**src/rtl/mips_pkg.sv**
```systemverilog
// Shared types for the MIPS fetch stage.
// FSM encoding, next-PC select codes, reset PC.
package mips_pkg;

  typedef enum logic [2:0] {
    S_IDLE,
    S_FETCH,
    S_EXEC,
    S_HALT,
    S_ERR
  } state_t;

  typedef enum logic [1:0] {
    PC_SEQ = 2'b00,
    PC_BR  = 2'b01,
    PC_J   = 2'b10,
    PC_JR  = 2'b11
  } pc_sel_t;

  localparam logic [31:0] RESET_PC_DEF = 32'h0000_0000;

endpackage

```
**src/rtl/mips_fetch_unit_if.sv**
```systemverilog
// Instruction-memory read port.
// Fetch unit is master, memory is slave.
interface mips_fetch_unit_if;

  logic        imem_req;
  logic [31:0] imem_addr;
  logic        imem_ack;
  logic [31:0] imem_rdata;

  modport master (
    output imem_req,
    output imem_addr,
    input  imem_ack,
    input  imem_rdata
  );

  modport slave (
    input  imem_req,
    input  imem_addr,
    output imem_ack,
    output imem_rdata
  );

endinterface

```
**src/rtl/mips_next_pc.sv**
```systemverilog
// Next fetch address calculation.
// Pure combinational, wraps modulo 2^32.
module mips_next_pc
  import mips_pkg::*;
(
  input  logic [31:0] pc,
  input  logic [31:0] ir,
  input  logic [31:0] jr_target,
  input  pc_sel_t     sel,
  output logic [31:0] next_pc
);

  logic [31:0] pc_plus4;
  logic [31:0] br_off;
  logic        unused_ir;

  assign pc_plus4  = pc + 32'd4;
  assign br_off    = {{14{ir[15]}}, ir[15:0], 2'b00};
  assign unused_ir = ^ir[31:26];

  // select target; jr drops misaligned low bits
  always_comb begin
    next_pc = pc_plus4;
    unique case (sel)
      PC_SEQ: next_pc = pc_plus4;
      PC_BR:  next_pc = pc_plus4 + br_off;
      PC_J:   next_pc = {pc_plus4[31:28], ir[25:0], 2'b00};
      PC_JR:  next_pc = jr_target & 32'hFFFF_FFFC;
      default: next_pc = pc_plus4;
    endcase
  end

endmodule

```
**src/rtl/mips_fetch_unit.sv**
```systemverilog
// MIPS instruction-fetch stage.
// Owns PC/IR, fetches via req/ack, applies controller's PC decision.
module mips_fetch_unit
  import mips_pkg::*;
#(
  parameter logic [31:0] RESET_PC       = RESET_PC_DEF,
  parameter int          TIMEOUT_CYCLES = 16
) (
  input  logic               clk,
  input  logic               rst_n,
  mips_fetch_unit_if.master  imem,
  output logic [31:0]        IR,
  output logic               ir_valid,
  output logic [31:0]        pc,
  output logic [31:0]        pc_plus4,
  input  logic               pc_ld_en,
  input  logic [1:0]         pc_next_sel,
  input  logic [31:0]        jr_target,
  input  logic               exec_stall,
  output logic               halted,
  output logic               fetch_err
);

  localparam logic [7:0] CNT_LAST = 8'(TIMEOUT_CYCLES - 1);

  state_t      state, state_n;
  logic [31:0] pc_q, pc_n;
  logic [31:0] ir_q, ir_n;
  logic [7:0]  cnt, cnt_n;
  logic [31:0] next_pc;

  mips_next_pc u_next_pc (
    .pc        (pc_q),
    .ir        (ir_q),
    .jr_target (jr_target),
    .sel       (pc_sel_t'(pc_next_sel)),
    .next_pc   (next_pc)
  );

  // state, PC, IR and timeout counter registers
  always_ff @(posedge clk or negedge rst_n) begin
    if (!rst_n) begin
      state <= S_IDLE;
      pc_q  <= RESET_PC;
      ir_q  <= 32'h0;
      cnt   <= 8'h0;
    end else begin
      state <= state_n;
      pc_q  <= pc_n;
      ir_q  <= ir_n;
      cnt   <= cnt_n;
    end
  end

  // next state and register updates
  always_comb begin
    state_n = state;
    pc_n    = pc_q;
    ir_n    = ir_q;
    cnt_n   = cnt;
    unique case (state)
      S_IDLE: state_n = S_FETCH;
      S_FETCH: begin
        if (imem.imem_ack) begin
          ir_n    = imem.imem_rdata;
          cnt_n   = 8'h0;
          state_n = S_EXEC;
        end else if (cnt == CNT_LAST) begin
          state_n = S_ERR;
        end else begin
          cnt_n = cnt + 8'd1;
        end
      end
      S_EXEC: begin
        if (!exec_stall) begin
          if (pc_ld_en) begin
            pc_n    = next_pc;
            state_n = S_FETCH;
          end else begin
            state_n = S_HALT;
          end
        end
      end
      S_HALT:  state_n = S_HALT;
      S_ERR:   state_n = S_ERR;
      default: state_n = S_IDLE;
    endcase
  end

  assign imem.imem_req  = (state == S_FETCH);
  assign imem.imem_addr = pc_q;
  assign ir_valid       = (state == S_EXEC);
  assign halted         = (state == S_HALT);
  assign fetch_err      = (state == S_ERR);
  assign IR             = ir_q;
  assign pc             = pc_q;
  assign pc_plus4       = pc_q + 32'd4;

endmodule

```
**src/flat_wrapper.sv**
```systemverilog
// flat-port wrapper written by rule: the top's interface ports become plain ports
module mips_fetch_unit_flat import mips_pkg::*;
#(
  parameter logic [31:0] RESET_PC       = RESET_PC_DEF,
  parameter int          TIMEOUT_CYCLES = 16
)
  (clk, rst_n, IR, ir_valid, pc, pc_plus4, pc_ld_en, pc_next_sel, jr_target, exec_stall, halted, fetch_err, imem_imem_req, imem_imem_addr, imem_imem_ack, imem_imem_rdata);
  mips_fetch_unit_if imem_i ();
  input  logic clk;
  input  logic rst_n;
  output logic [31:0] IR;
  output logic ir_valid;
  output logic [31:0] pc;
  output logic [31:0] pc_plus4;
  input  logic pc_ld_en;
  input  logic [1:0] pc_next_sel;
  input  logic [31:0] jr_target;
  input  logic exec_stall;
  output logic halted;
  output logic fetch_err;
  output wire logic [$bits(imem_i.imem_req)-1:0] imem_imem_req;
  output wire logic [$bits(imem_i.imem_addr)-1:0] imem_imem_addr;
  input wire logic [$bits(imem_i.imem_ack)-1:0] imem_imem_ack;
  input wire logic [$bits(imem_i.imem_rdata)-1:0] imem_imem_rdata;
  assign imem_imem_req = imem_i.imem_req;
  assign imem_imem_addr = imem_i.imem_addr;
  assign imem_i.imem_ack = imem_imem_ack;
  assign imem_i.imem_rdata = imem_imem_rdata;
  mips_fetch_unit #(.RESET_PC(RESET_PC), .TIMEOUT_CYCLES(TIMEOUT_CYCLES)) u_core (.clk(clk), .rst_n(rst_n), .imem(imem_i), .IR(IR), .ir_valid(ir_valid), .pc(pc), .pc_plus4(pc_plus4), .pc_ld_en(pc_ld_en), .pc_next_sel(pc_next_sel), .jr_target(jr_target), .exec_stall(exec_stall), .halted(halted), .fetch_err(fetch_err));
endmodule
```
**config.mk**
```make
export PLATFORM = asap7
export DESIGN_NAME = mips_fetch_unit_flat
export DESIGN_NICKNAME = d
export VERILOG_FILES = /design/src/rtl/mips_pkg.sv /design/src/rtl/mips_fetch_unit_if.sv /design/src/rtl/mips_next_pc.sv /design/src/rtl/mips_fetch_unit.sv /design/src/flat_wrapper.sv
export SDC_FILE = /design/constraint.sdc
export NUM_CORES = 1
export LEC_CHECK = 0
export BUFFER_PORTS_ARGS = -buffer_cell BUFx4_ASAP7_75t_R
export CAP_MARGIN = 25
export CORE_MARGIN = 1.2
export CORE_UTILIZATION = 52
export CORNER = WC
export DETAILED_ROUTE_END_ITERATION = 10
export GPL_ROUTABILITY_DRIVEN = 1
export HOLD_SLACK_MARGIN = 10.0
export PLACE_DENSITY_LB_ADDON = 0.1
export SLEW_MARGIN = 20
export SYNTH_ARGS = -nofsm -noshare
export SYNTH_HDL_FRONTEND = slang
export SYNTH_SLANG_ARGS = --single-unit
```
**constraint.sdc**
```tcl
# times in ps, capacitances in fF
create_clock -name clk -period 715 [get_ports clk]
set_input_delay 0 -clock clk [delete_from_list [all_inputs] [get_ports clk]]
set_output_delay 0 -clock clk [all_outputs]
set_load 10 [all_outputs]
```
==> key figures, run 1 <==
Placed design
  • Cell Area, Placed: between 100 and 150 um2
  • DP HPWL: between 2000 and 3000 um
  • GP Congestion: 0.5998
  • Placed Instances: approximately 1,400
  • PortBufs: around 190

Setup path
  • Slowest CP cell: DFFASRHQNx1
  • Max incr delay on CP: around 110 ps
  • R2R Setup Slk: -12 ps
  • Reg-to-reg startpoint: u_core.imem.imem_addr[3]$_DFFE_PN0P_
  • Top Family by Delay on Critical Path: simple AND/OR/NAND/NOR gates
  • CP endpoint kind: register
  • Arrival @ worst endpoint: 798 ps
  • Worst-case reg-to-reg path depth: 12
  • Worst path bufs/invs: 2
  • Worst R2R End: u_core.imem.imem_addr[28]$_DFFE_PN0P_
  • Setup Crit Path Kind: reg -> reg
  • Most used cell, CP: OR4x1
  • Crit path launch type: register
  • WP data required: between 700 and 800 ps
  • Largest fanout on the critical path: 6
  • Cell Chain, Critical Path: OR5x1 > BUFx6f > OR4x2 > OA21x2 > OR2x2 > INVx2 > AND5x2 > AOI21x1 > OR4x1 > OR4x1 > NAND2x1 > OA22x2

Yosys
  • Synthesized cell area: around 120 um2
  • Xor-xnor portion of the synthesized cell area: 0.08378
  • Synth warn: 1
  • Async SR Flop Fraction: 1.000
  • Register area share after synthesis: 0.2255
  • Library cells used by synthesis: between 50 and 60
  • Post-synthesis compound-gate area fraction: 0.2948
  • Main synth FF type: DFFASRHQNx1
  • Largest family of logic cells by synthesized area: compound AO/OA/AOI/OAI gates
  • Adder-Cell Fraction of Synth Area: 0.008081
  • Simple-gate share of the synthesized area: 0.2677
  • Synth Register Bits: between 70 and 80
  • Avg Inst Size Synth: 0.1200 um2
  • Post-Syn Instances: 1,022

Finish
  • FILL cells: 1,269
  • Most frequent cells in the layout: BUFx2, BUFx4, INVx1, AO21x1
  • Most common cell after layout, fill and taps aside: BUFx2
  • Ratio of cells with drive above 1 in the final layout: 0.5048
  • Multi-input logic area: around 81 um2
  • N_diodes: 0
  • Sequential cell area: roughly 28 um2
  • Finished Layout Cells: about 1,600
  • Area growth syn-to-layout: 31.63%
  • Fin area: approximately 160 um2
  • # nets final: around 1,500
  • Final core occ: 0.6990

Power and ir drop
  • Pwr Density: ~9500 mW/mm2
  • P_leak: approximately 1800 nW
  • Peak supply drop: a little over 4 mV
  • Design Power: 1.541 mW

Routing
  • Iteration-0 DRC Markers: between 300 and 400
  • # DRC: 0
  • Vias per cell: 7.555
  • Via count: 11,760
  • 1st-pass router iterations: 6
  • Routed WL per cell: ~2.4 um
  • Post-Route WL: around 3700 um
  • Antenna viol nets, final: 0

STA
  • Min Tclk post-route: just over 700 ps
  • Max_slew headroom: 0.3547
  • Layout Skew: about 8.4 ps
  • Final clock period utilization by the worst path: 1.016
  • RSZ-0062 raised after global routing: true
  • Final worst setup slack: -11.61 ps
  • Final Hold Viols: 0
  • Final Max Tran Viols: 0
  • Fmax: around 1.4 GHz
  • Worst-margin pin slew: roughly 210 ps
  • Setup TNS: -23.73 ps
  • Final setup fails: 4

Status
  • Status: complete, but fails checks
  • Failing checks: negative setup slack

Clocking
  • Root buffer cell: BUFx4
  • Clk pin slew, worst setup/hold paths: 41 ps
  • Clock Latency Late Sink: 99 ps
  • CTS buffer count: 9
  • Clk buf depth: 2
  • Clock Sinks: 73
  • TritonCTS clock tree: done
  • CTS HTree Levels: 3

Die
  • I/O pins: roughly 200
  • Full die area: about 320 um2
  • Cell Rows: 56
  • Die Y: roughly 18 um
  • Initial Util: 0.5310
  • CORE AREA: about 230 um2
  • Die Span X: between 15 and 20 um

Global routing
  • Grt ovf: 0
  • Largest net degree at the start of global routing: between 40 and 50
  • Vias in the first global route: roughly 11,000
  • Gr usage total: 0.1362
  • First-pass GRT wire length: 5580 um

Hold path
  • Hold Path Class: in -> async

Run
  • Max cap viols: 0
## registers in the layout, summed over array words and instances, names as in the netlist
signal                 cells
u_core.IR                 32
u_core.imem.imem_addr     30
u_core.cnt                 8
u_core.state               3
## worst register-to-register path, stage delays in order (launching register included)
cell         delay [ps]
DFFASRHQNx1         106
OR5x1                93
BUFx6f               47
OR4x2                88
OA21x2               49
OR2x2                44
INVx2                17
AND5x2               58
AOI21x1              18
OR4x1                62
OR4x1                64
NAND2x1              22
OA22x2               34
## per-stage QoR
stage                     hold WS (ps)  setup slack [ps]
after global routing             9.078            -25.92
final                            12.16            -11.61
after floorplan                 -28.25            -103.3
after CTS                        11.32            -10.67
after global placement           44.40            -10.62
after detailed placement         44.55            -15.61
## cells in the mapped netlist (24+ instances only)
library cell,instances,area share
AND3x1,62,0.044
OAI21x1,25,0.024
NOR2x1,39,0.028
AND2x2,42,0.030
AO221x1,24,0.029
AO21x1,104,0.074
BUFx2,85,0.051
OR2x2,26,0.019
NAND2x1,46,0.033
DFFASRHQNx1,73,0.23
XNOR2x2,56,0.073
OA211x2,24,0.023
OA21x2,51,0.042
INVx1,111,0.040
OR3x1,46,0.033
## cell families (layout without fill, tap and decap cells)
family / count (synthesis) / in the layout
simple gates: 344 / 344
compound gates: 308 / 308
buf+inv: 224 / 569
flops: 73 / 73
xor+xnor: 64 / 64
fa+ha+maj: 7 / 7
other cells: 2 / 79
## what timing repair did
action	in CTS	in global routing
endpoints found under the hold margin	97	0
setup buffers	1	9
setup endpoints to repair	11	14
hold buffers	133	0
pin swaps	16	34
## metal layers
layer / wire length [um] / vias to the layer above / GRT usage
M1: - / 4326 / -
M2: 1218 / 6292 / 0.3095
M3: 1817 / 986 / 0.2844
M4: 514 / 152 / 0.03484
M5: 122 / 0 / 0.03303
M6: 0 / 0 / 0
M7: 0 / - / 0
## layout make-up
type | count | area share
Multi-Input combinational cell | 723 | 0.5039
Tie cell | 79 | 0.02140
Inverter | 115 | 0.03241
Sequential cell | 73 | 0.1713
Clock buffer | 9 | 0.005687
Clock inverter | 7 | 0.006049
Tap cell | 112 | 0.02022
Timing Repair Buffer | 438 | 0.2390
## where the power goes
part           switching [mW]  total [mW]  leakage, nW  internal, mW
clock network          0.0433      0.0667         28.2        0.0233
logic                   0.740        1.27         1630         0.528
registers              0.0473       0.203          172         0.156
## worst max path at each step
| stage | cells past startpoint | from | end |
|---|---|---|---|
| global placement | 12 | u_core.imem.imem_addr[6]$_DFFE_PN0P_ | u_core.imem.imem_addr[28]$_DFFE_PN0P_ |
| CTS | 10 | u_core.imem.imem_addr[2]$_DFFE_PN0P_ | u_core.imem.imem_addr[28]$_DFFE_PN0P_ |
| detailed placement | 12 | u_core.imem.imem_addr[6]$_DFFE_PN0P_ | u_core.imem.imem_addr[28]$_DFFE_PN0P_ |
| floorplan | 12 | u_core.imem.imem_addr[2]$_DFFE_PN0P_ | u_core.imem.imem_addr[29]$_DFFE_PN0P_ |
| global route | 10 | u_core.imem.imem_addr[3]$_DFFE_PN0P_ | u_core.imem.imem_addr[28]$_DFFE_PN0P_ |
| finish | 12 | u_core.imem.imem_addr[3]$_DFFE_PN0P_ | u_core.imem.imem_addr[28]$_DFFE_PN0P_ |
(Power assumes the default switching activity.)
==> inputs of run 2 (changes only) <==
Settings changed: ABC_CLOCK_PERIOD_IN_PS set to 715, SKIP_LAST_GASP set to 1.
==> run 2 against run 1 <==
The run still ends with negative setup slack unresolved. Total power decreased by 0.16%. Clock skew increased by 0.12 ps. Global-route usage about the same.
==> key figures, run 2 (same netlist as run 1, synthesis figures left out) <==
STA
  • Worst hold margin: 12.75 ps (was 12.16 ps)
  • Max_slew headroom: 0.3540 (was 0.3547)
  • Worst-margin pin slew: 206.7 ps (was 206.5 ps)
  • Layout Skew: 8.479 ps (was 8.360 ps)
  • RSZ-0062 raised after global routing: true (unchanged)
  • Final Hold Viols: 0 (unchanged)
  • Fmax: 1.377 GHz (was 1.376 GHz)
  • Setup TNS: -28.94 ps (was -23.73 ps)
  • Final setup fails: 5 (was 4)
  • Final worst setup slack: -11.40 ps (was -11.61 ps)
  • Final Max Tran Viols: 0 (unchanged)
  • Final clock period utilization by the worst path: 1.016 (about the same)
  • Min Tclk post-route: 726.4 ps (was 726.6 ps)

Power and ir drop
  • Comb power frac: 0.825 (about the same)
  • Sequential power share: 0.132 (about the same)
  • Switch Pwr: 0.8298 mW (was 0.8311 mW)
  • Peak supply drop: 4.067 mV (was 4.071 mV)
  • Pwr Density: 9533 mW/mm2 (was 9539 mW/mm2)
  • Clk pwr share: 0.043 (about the same)
  • P_leak: 1825 nW (was 1826 nW)
  • Sw frac: 0.5395 (about the same)
  • Design Power: 1.538 mW (was 1.541 mW)
  • Pint: 0.7065 mW (was 0.7076 mW)

Clocking
  • Clock Sinks: 73 (unchanged)
  • Clk buf depth: 2 (unchanged)
  • TritonCTS clock tree: done (unchanged)
  • CTS HTree Levels: 3 (unchanged)
  • Clock Latency Late Sink: 99 ps (about the same)
  • Clk pin slew, worst setup/hold paths: 44 ps (was 41 ps)
  • Root buffer cell: BUFx4 (unchanged)
  • CTS buffer count: 9 (unchanged)

Global routing
  • Gr usage total: 0.1363 (was 0.1362)
  • M3 Usage GRT: 0.2843 (was 0.2844)
  • M2 GRT Util: 0.3098 (was 0.3095)
  • M4 Use GR: 0.03484 (unchanged)
  • Grt ovf: 0 (unchanged)
  • GR peak layer: M2 (unchanged)
  • First-pass GRT wire length: 5583 um (was 5580 um)
  • Largest net degree at the start of global routing: 47 (unchanged)
  • Vias in the first global route: 10,600 (about the same)

Setup path
  • Crit path launch type: register (unchanged)
  • CP endpoint kind: register (unchanged)
  • Setup Crit Path Kind: reg -> reg (unchanged)
  • R2R Setup Slk: -11 ps (was -12 ps)
  • Arrival @ worst endpoint: 798 ps (about the same)
  • Reg-to-reg startpoint: u_core.imem.imem_addr[3]$_DFFE_PN0P_ (unchanged)
  • Largest fanout on the critical path: 6 (unchanged)
  • Worst-case reg-to-reg path depth: 12 (unchanged)
  • Worst R2R End: u_core.imem.imem_addr[28]$_DFFE_PN0P_ (unchanged)
  • WP data required: 787 ps (about the same)

Routing
  • Post-Route WL: 3666 um (was 3672 um)
  • 1st-pass router iterations: 4 (was 6)
  • # DRC: 0 (unchanged)
  • Routed WL per cell: 2.356 um (was 2.360 um)
  • Antenna viol nets, final: 0 (unchanged)
  • Vias per cell: 7.602 (was 7.555)
  • Iteration-0 DRC Markers: 321 (was 308)
  • Via count: 11,830 (was 11,760)

Status
  • Status: complete, but fails checks (unchanged)
  • Failing checks: negative setup slack (unchanged)

Hold path
  • Hold path cells: 4
  • Hold Path Class: in -> reg (was in -> async)
  • Hold Path Origin: jr_target[28]
  • Hold path endpoint: u_core.imem.imem_addr[28]$_DFFE_PN0P_

Finish
  • Final core occ: 0.6983 (was 0.6990)
  • Multi-input logic area: 81.25 um2 (was 81.39 um2)
  • Area growth syn-to-layout: 31.51% (was 31.63%)
  • Most common cell after layout, fill and taps aside: BUFx2 (unchanged)
  • Fin area: 161.4 um2 (was 161.5 um2)
  • N_diodes: 0 (unchanged)
  • # nets final: 1,511 (unchanged)
  • Max reg flops: 32 (unchanged)
  • Sequential cell area: 27.67 um2 (unchanged)
  • Ratio of cells with drive above 1 in the final layout: 0.5042 (was 0.5048)
  • Finished Layout Cells: 1,556 (unchanged)
  • Most frequent cells in the layout: BUFx2, BUFx4, INVx1, AO21x1 (unchanged)
  • FILL cells: 1,269 (unchanged)

Placed design
  • PortBufs: 194 (unchanged)
  • Pre-CTS WS: -15.61 ps (unchanged)
  • Placed Instances: 1,397 (unchanged)
  • Cell Area, Placed: 147.6 um2 (unchanged)
  • DP HPWL: 2770 um (unchanged)
  • GP Congestion: 0.5998 (unchanged)

Die
  • CORE AREA: 231.1 um2 (unchanged)
  • I/O pins: 203 (unchanged)
  • Initial Util: 0.5310 (unchanged)
  • Full die area: 315.4 um2 (unchanged)
  • Cell Rows: 56 (unchanged)
  • Die Span X: 17.76 um (unchanged)
  • Die Y: 17.76 um (unchanged)

Run
  • Max cap viols: 0 (unchanged)
-- run 2: changes by cell type in the layout (fill, tap and decap cells not counted) --
| cell | before | now |
|---|---|---|
| BUFx3 | 14 | 13 |
| NAND3x2 | 1 | 0 |
| BUFx2 | 219 | 220 |
| NAND3x1 | 6 | 7 |
-- run 2: worst max-delay path by stage --
stage,to,depth (start not counted),startpoint
2_1_floorplan,u_core.imem.imem_addr[29]$_DFFE_PN0P_,12,u_core.imem.imem_addr[2]$_DFFE_PN0P_
4_1_cts,u_core.imem.imem_addr[28]$_DFFE_PN0P_,10,u_core.imem.imem_addr[2]$_DFFE_PN0P_
5_1_grt,u_core.imem.imem_addr[28]$_DFFE_PN0P_,10,u_core.imem.imem_addr[3]$_DFFE_PN0P_
3_5_place_dp,u_core.imem.imem_addr[28]$_DFFE_PN0P_,12,u_core.imem.imem_addr[6]$_DFFE_PN0P_
6_report,u_core.imem.imem_addr[28]$_DFFE_PN0P_,12,u_core.imem.imem_addr[3]$_DFFE_PN0P_
3_3_place_gp,u_core.imem.imem_addr[28]$_DFFE_PN0P_,12,u_core.imem.imem_addr[6]$_DFFE_PN0P_
-- run 2: layout make-up --
class	instances	share of cell area
sequential	73	0.1715
inverter	115	0.03244
tie	79	0.02141
clock inverter	7	0.006054
timing repair buffer	438	0.2391
clock buffer	9	0.005693
tap	112	0.02024
multi-input combinational	723	0.5036
-- run 2: critical path, cell delays in order (launching register included) --
cell and delay [ps]:
DFFASRHQNx1 106, OR5x1 93, BUFx6f 46, OR4x2 87
OA21x2 48, OR2x2 44, INVx2 16, AND5x2 58
AOI21x1 18, OR4x1 62, OR4x1 64, NAND2x1 22
OA22x2 34
-- run 2: what timing repair did --
item,in CTS,in global routing
hold buffers,133,0
gates cloned,0,0
setup buffers,1,9
endpoints found under the hold margin,97,0
pin swaps,16,31
endpoints found under the setup margin,11,14
-- run 2: routing by layer --
layer,part of all wire,wire (um)
M5,0.033,121
M4,0.14,504
M7,0,0
M6,0.0011,4
M2,0.33,1218
M3,0.50,1817
-- run 2: power by group through the flow --
stage | sequential, mW | combinational [mW] | clock, mW
after floorplan | 0.193 | 1.00 | 0
after global placement | 0.204 | 1.22 | 0
after detailed placement | 0.205 | 1.23 | 0
after CTS | 0.202 | 1.25 | 0.0671
after global routing | 0.206 | 1.31 | 0.0703
final | 0.203 | 1.27 | 0.0666
==> inputs of run 3 (changes only) <==
Settings changed: CORE_MARGIN 1.2 to not set.
==> run 3 against run 2 <==
Clock skew fell by 0.22 ps. Maximum frequency increased by 0.37%. Highest routed layer is now M5. Final area rose by 3.1%. The run still ends with negative setup slack unresolved. Die area down 4.5%. Sequential share of layout area down 0.51 points. Largest power group unchanged. Register-to-register slack improved by 3 ps. Global-route usage is 0.84 points higher. Total power up 2.0%. Combinational power barely moved. Via count rose by 0.84%.
==> key figures, run 3 (same netlist as run 1, synthesis figures left out) <==
STA
  • RSZ-0062 raised after global routing: true (unchanged)
  • Setup TNS: -21.83 ps (was -28.94 ps)
  • Fmax: 1.382 GHz (was 1.377 GHz)
  • Final clock period utilization by the worst path: 1.012 (was 1.016)
  • Max_slew headroom: 0.4856 (was 0.3540)
  • Final Max Tran Viols: 0 (unchanged)
  • Final setup fails: 6 (was 5)
  • Worst hold margin: 14.08 ps (was 12.75 ps)
  • Final worst setup slack: -8.750 ps (was -11.40 ps)
  • Final Hold Viols: 0 (unchanged)
  • Worst-margin pin slew: 164.6 ps (was 206.7 ps)
  • Layout Skew: 8.255 ps (was 8.479 ps)
  • Min Tclk post-route: 723.8 ps (was 726.4 ps)

Setup path
  • WP data required: 788 ps (was 787 ps)
  • Worst R2R End: u_core.imem.imem_addr[28]$_DFFE_PN0P_ (unchanged)
  • Largest fanout on the critical path: 6 (unchanged)
  • Arrival @ worst endpoint: 796 ps (was 798 ps)
  • R2R Setup Slk: -9 ps (was -11 ps)
  • Setup Crit Path Kind: reg -> reg (unchanged)
  • Worst-case reg-to-reg path depth: 13 (was 12)
  • Crit path launch type: register (unchanged)
  • Reg-to-reg startpoint: u_core.imem.imem_addr[2]$_DFFE_PN0P_ (was u_core.imem.imem_addr[3]$_DFFE_PN0P_)
  • CP endpoint kind: register (unchanged)

Power and ir drop
  • Peak supply drop: 4.181 mV (was 4.067 mV)
  • Pwr Density: 9431 mW/mm2 (was 9533 mW/mm2)
  • P_leak: 1925 nW (was 1825 nW)

Finish
  • Most frequent cells in the layout: BUFx2, BUFx4, INVx1, AO21x1 (unchanged)
  • Final core occ: 0.7198 (was 0.6983)
  • Fin area: 166.3 um2 (was 161.4 um2)
  • Multi-input logic area: 81.15 um2 (was 81.25 um2)
  • Ratio of cells with drive above 1 in the final layout: 0.5255 (was 0.5042)
  • FILL cells: 1,245 (was 1,269)
  • Area growth syn-to-layout: 35.56% (was 31.51%)
  • Most common cell after layout, fill and taps aside: BUFx2 (unchanged)
  • N_diodes: 0 (unchanged)
  • Max reg flops: 32 (unchanged)
  • # nets final: 1,578 (was 1,511)
  • Sequential cell area: 27.67 um2 (unchanged)

Placed design
  • DP HPWL: 2768 um (was 2770 um)
  • Pre-CTS WS: -10.96 ps (was -15.61 ps)
  • PortBufs: 194 (unchanged)
  • Cell Area, Placed: 152.4 um2 (was 147.6 um2)
  • GP Congestion: 0.6548 (was 0.5998)

Hold path
  • Hold Path Class: in -> async (was in -> reg)

Die
  • Full die area: 301.4 um2 (was 315.4 um2)
  • CORE AREA: 231.1 um2 (unchanged)
  • Die Y: 17.36 um (was 17.76 um)
  • Cell Rows: 56 (unchanged)
  • Die Span X: 17.36 um (was 17.76 um)
  • Initial Util: 0.5310 (unchanged)
  • I/O pins: 203 (unchanged)

Routing
  • # DRC: 0 (unchanged)
  • Iteration-0 DRC Markers: 319 (was 321)
  • 1st-pass router iterations: 4 (unchanged)
  • Vias per cell: 7.349 (was 7.602)
  • Antenna viol nets, final: 0 (unchanged)
  • Routed WL per cell: 2.259 um (was 2.356 um)
  • Post-Route WL: 3667 um (was 3666 um)
  • Via count: 11,930 (was 11,830)

Clocking
  • CTS buffer count: 9 (unchanged)
  • Clk pin slew, worst setup/hold paths: 44 ps (about the same)
  • Clk buf depth: 2 (unchanged)
  • TritonCTS clock tree: done (unchanged)
  • Clock Sinks: 73 (unchanged)
  • Root buffer cell: BUFx4 (unchanged)
  • Clock Latency Late Sink: 100 ps (was 99 ps)
  • CTS HTree Levels: 3 (unchanged)

Status
  • Status: complete, but fails checks (unchanged)
  • Failing checks: negative setup slack (unchanged)

Global routing
  • First-pass GRT wire length: 5580 um (was 5583 um)
  • Vias in the first global route: 10,910 (was 10,600)
  • Largest net degree at the start of global routing: 52 (was 47)
  • Gr usage total: 0.1447 (was 0.1363)
  • Grt ovf: 0 (unchanged)

Run
  • Max cap viols: 0 (unchanged)
-- run 3: per-stage QoR --
| stage | instances | power [mW] |
|---|---|---|
| finish | 1623 | 1.569 |
| global route | 1623 | 1.613 |
| CTS | 1615 | 1.553 |
| detailed placement | 1458 | 1.462 |
| global placement | 1458 | 1.455 |
| floorplan | 1099 | 1.194 |
-- run 3: area by class of cell --
class                   instances  area share
inverters                     115     0.03147
flip-flops and latches         73      0.1664
clock inverters                 7    0.005786
clock buffers                   9    0.005523
multi-input cells             723      0.4879
tie cells                      79     0.02078
repair buffers                505      0.2625
well taps                     112     0.01964
-- run 3: how the worst max path moves through the flow --
stage | slack, ps | cells past startpoint | to | startpoint
after floorplan | -103 | 12 | u_core.imem.imem_addr[29]$_DFFE_PN0P_ | u_core.imem.imem_addr[2]$_DFFE_PN0P_
after global placement | -9 | 10 | u_core.imem.imem_addr[19]$_DFFE_PN0P_ | u_core.imem.imem_addr[12]$_DFFE_PN0P_
after detailed placement | -11 | 10 | u_core.imem.imem_addr[19]$_DFFE_PN0P_ | u_core.imem.imem_addr[12]$_DFFE_PN0P_
after CTS | -15 | 13 | u_core.imem.imem_addr[28]$_DFFE_PN0P_ | u_core.imem.imem_addr[2]$_DFFE_PN0P_
after global routing | -22 | 12 | u_core.imem.imem_addr[28]$_DFFE_PN0P_ | u_core.imem.imem_addr[2]$_DFFE_PN0P_
final | -9 | 13 | u_core.imem.imem_addr[28]$_DFFE_PN0P_ | u_core.imem.imem_addr[2]$_DFFE_PN0P_
-- run 3: power by group --
part           total, mW  switching (mW)  internal, mW
sequential         0.202          0.0462         0.156
clock             0.0671          0.0438        0.0233
combinational       1.30           0.743         0.554
-- run 3: timing repair --
| action | in CTS | in global routing |
|---|---|---|
| setup endpoints to repair | 7 | 15 |
| setup buffers | 6 | 7 |
| gates cloned | 0 | 0 |
| pin swaps | 11 | 33 |
| hold endpoints to repair | 106 | 1 |
| hold buffers | 135 | 1 |
-- run 3: per-layer routing --
metal / GRT usage / vias to the layer above / share of wire / routed length [um]
M1: - / 4461 / - / -
M7: 0 / - / 0 / 0
M6: 0 / 0 / 0 / 0
M3: 0.2932 / 976 / 0.48 / 1777
M4: 0.04709 / 153 / 0.14 / 509
M2: 0.3266 / 6337 / 0.33 / 1226
M5: 0.03946 / 0 / 0.042 / 153
-- run 3: worst max-delay path, stage by stage, from the launching register on --
cell and delay, ps:
DFFASRHQNx1 113, BUFx3 41, OR4x2 86, BUFx3 47, OA21x2 39, OR3x1 49, MAJx2 44, AND3x2 32
AOI211x1 34, AOI211x1 47, BUFx3 47, OR4x1 63, NAND2x1 19, OA22x2 33
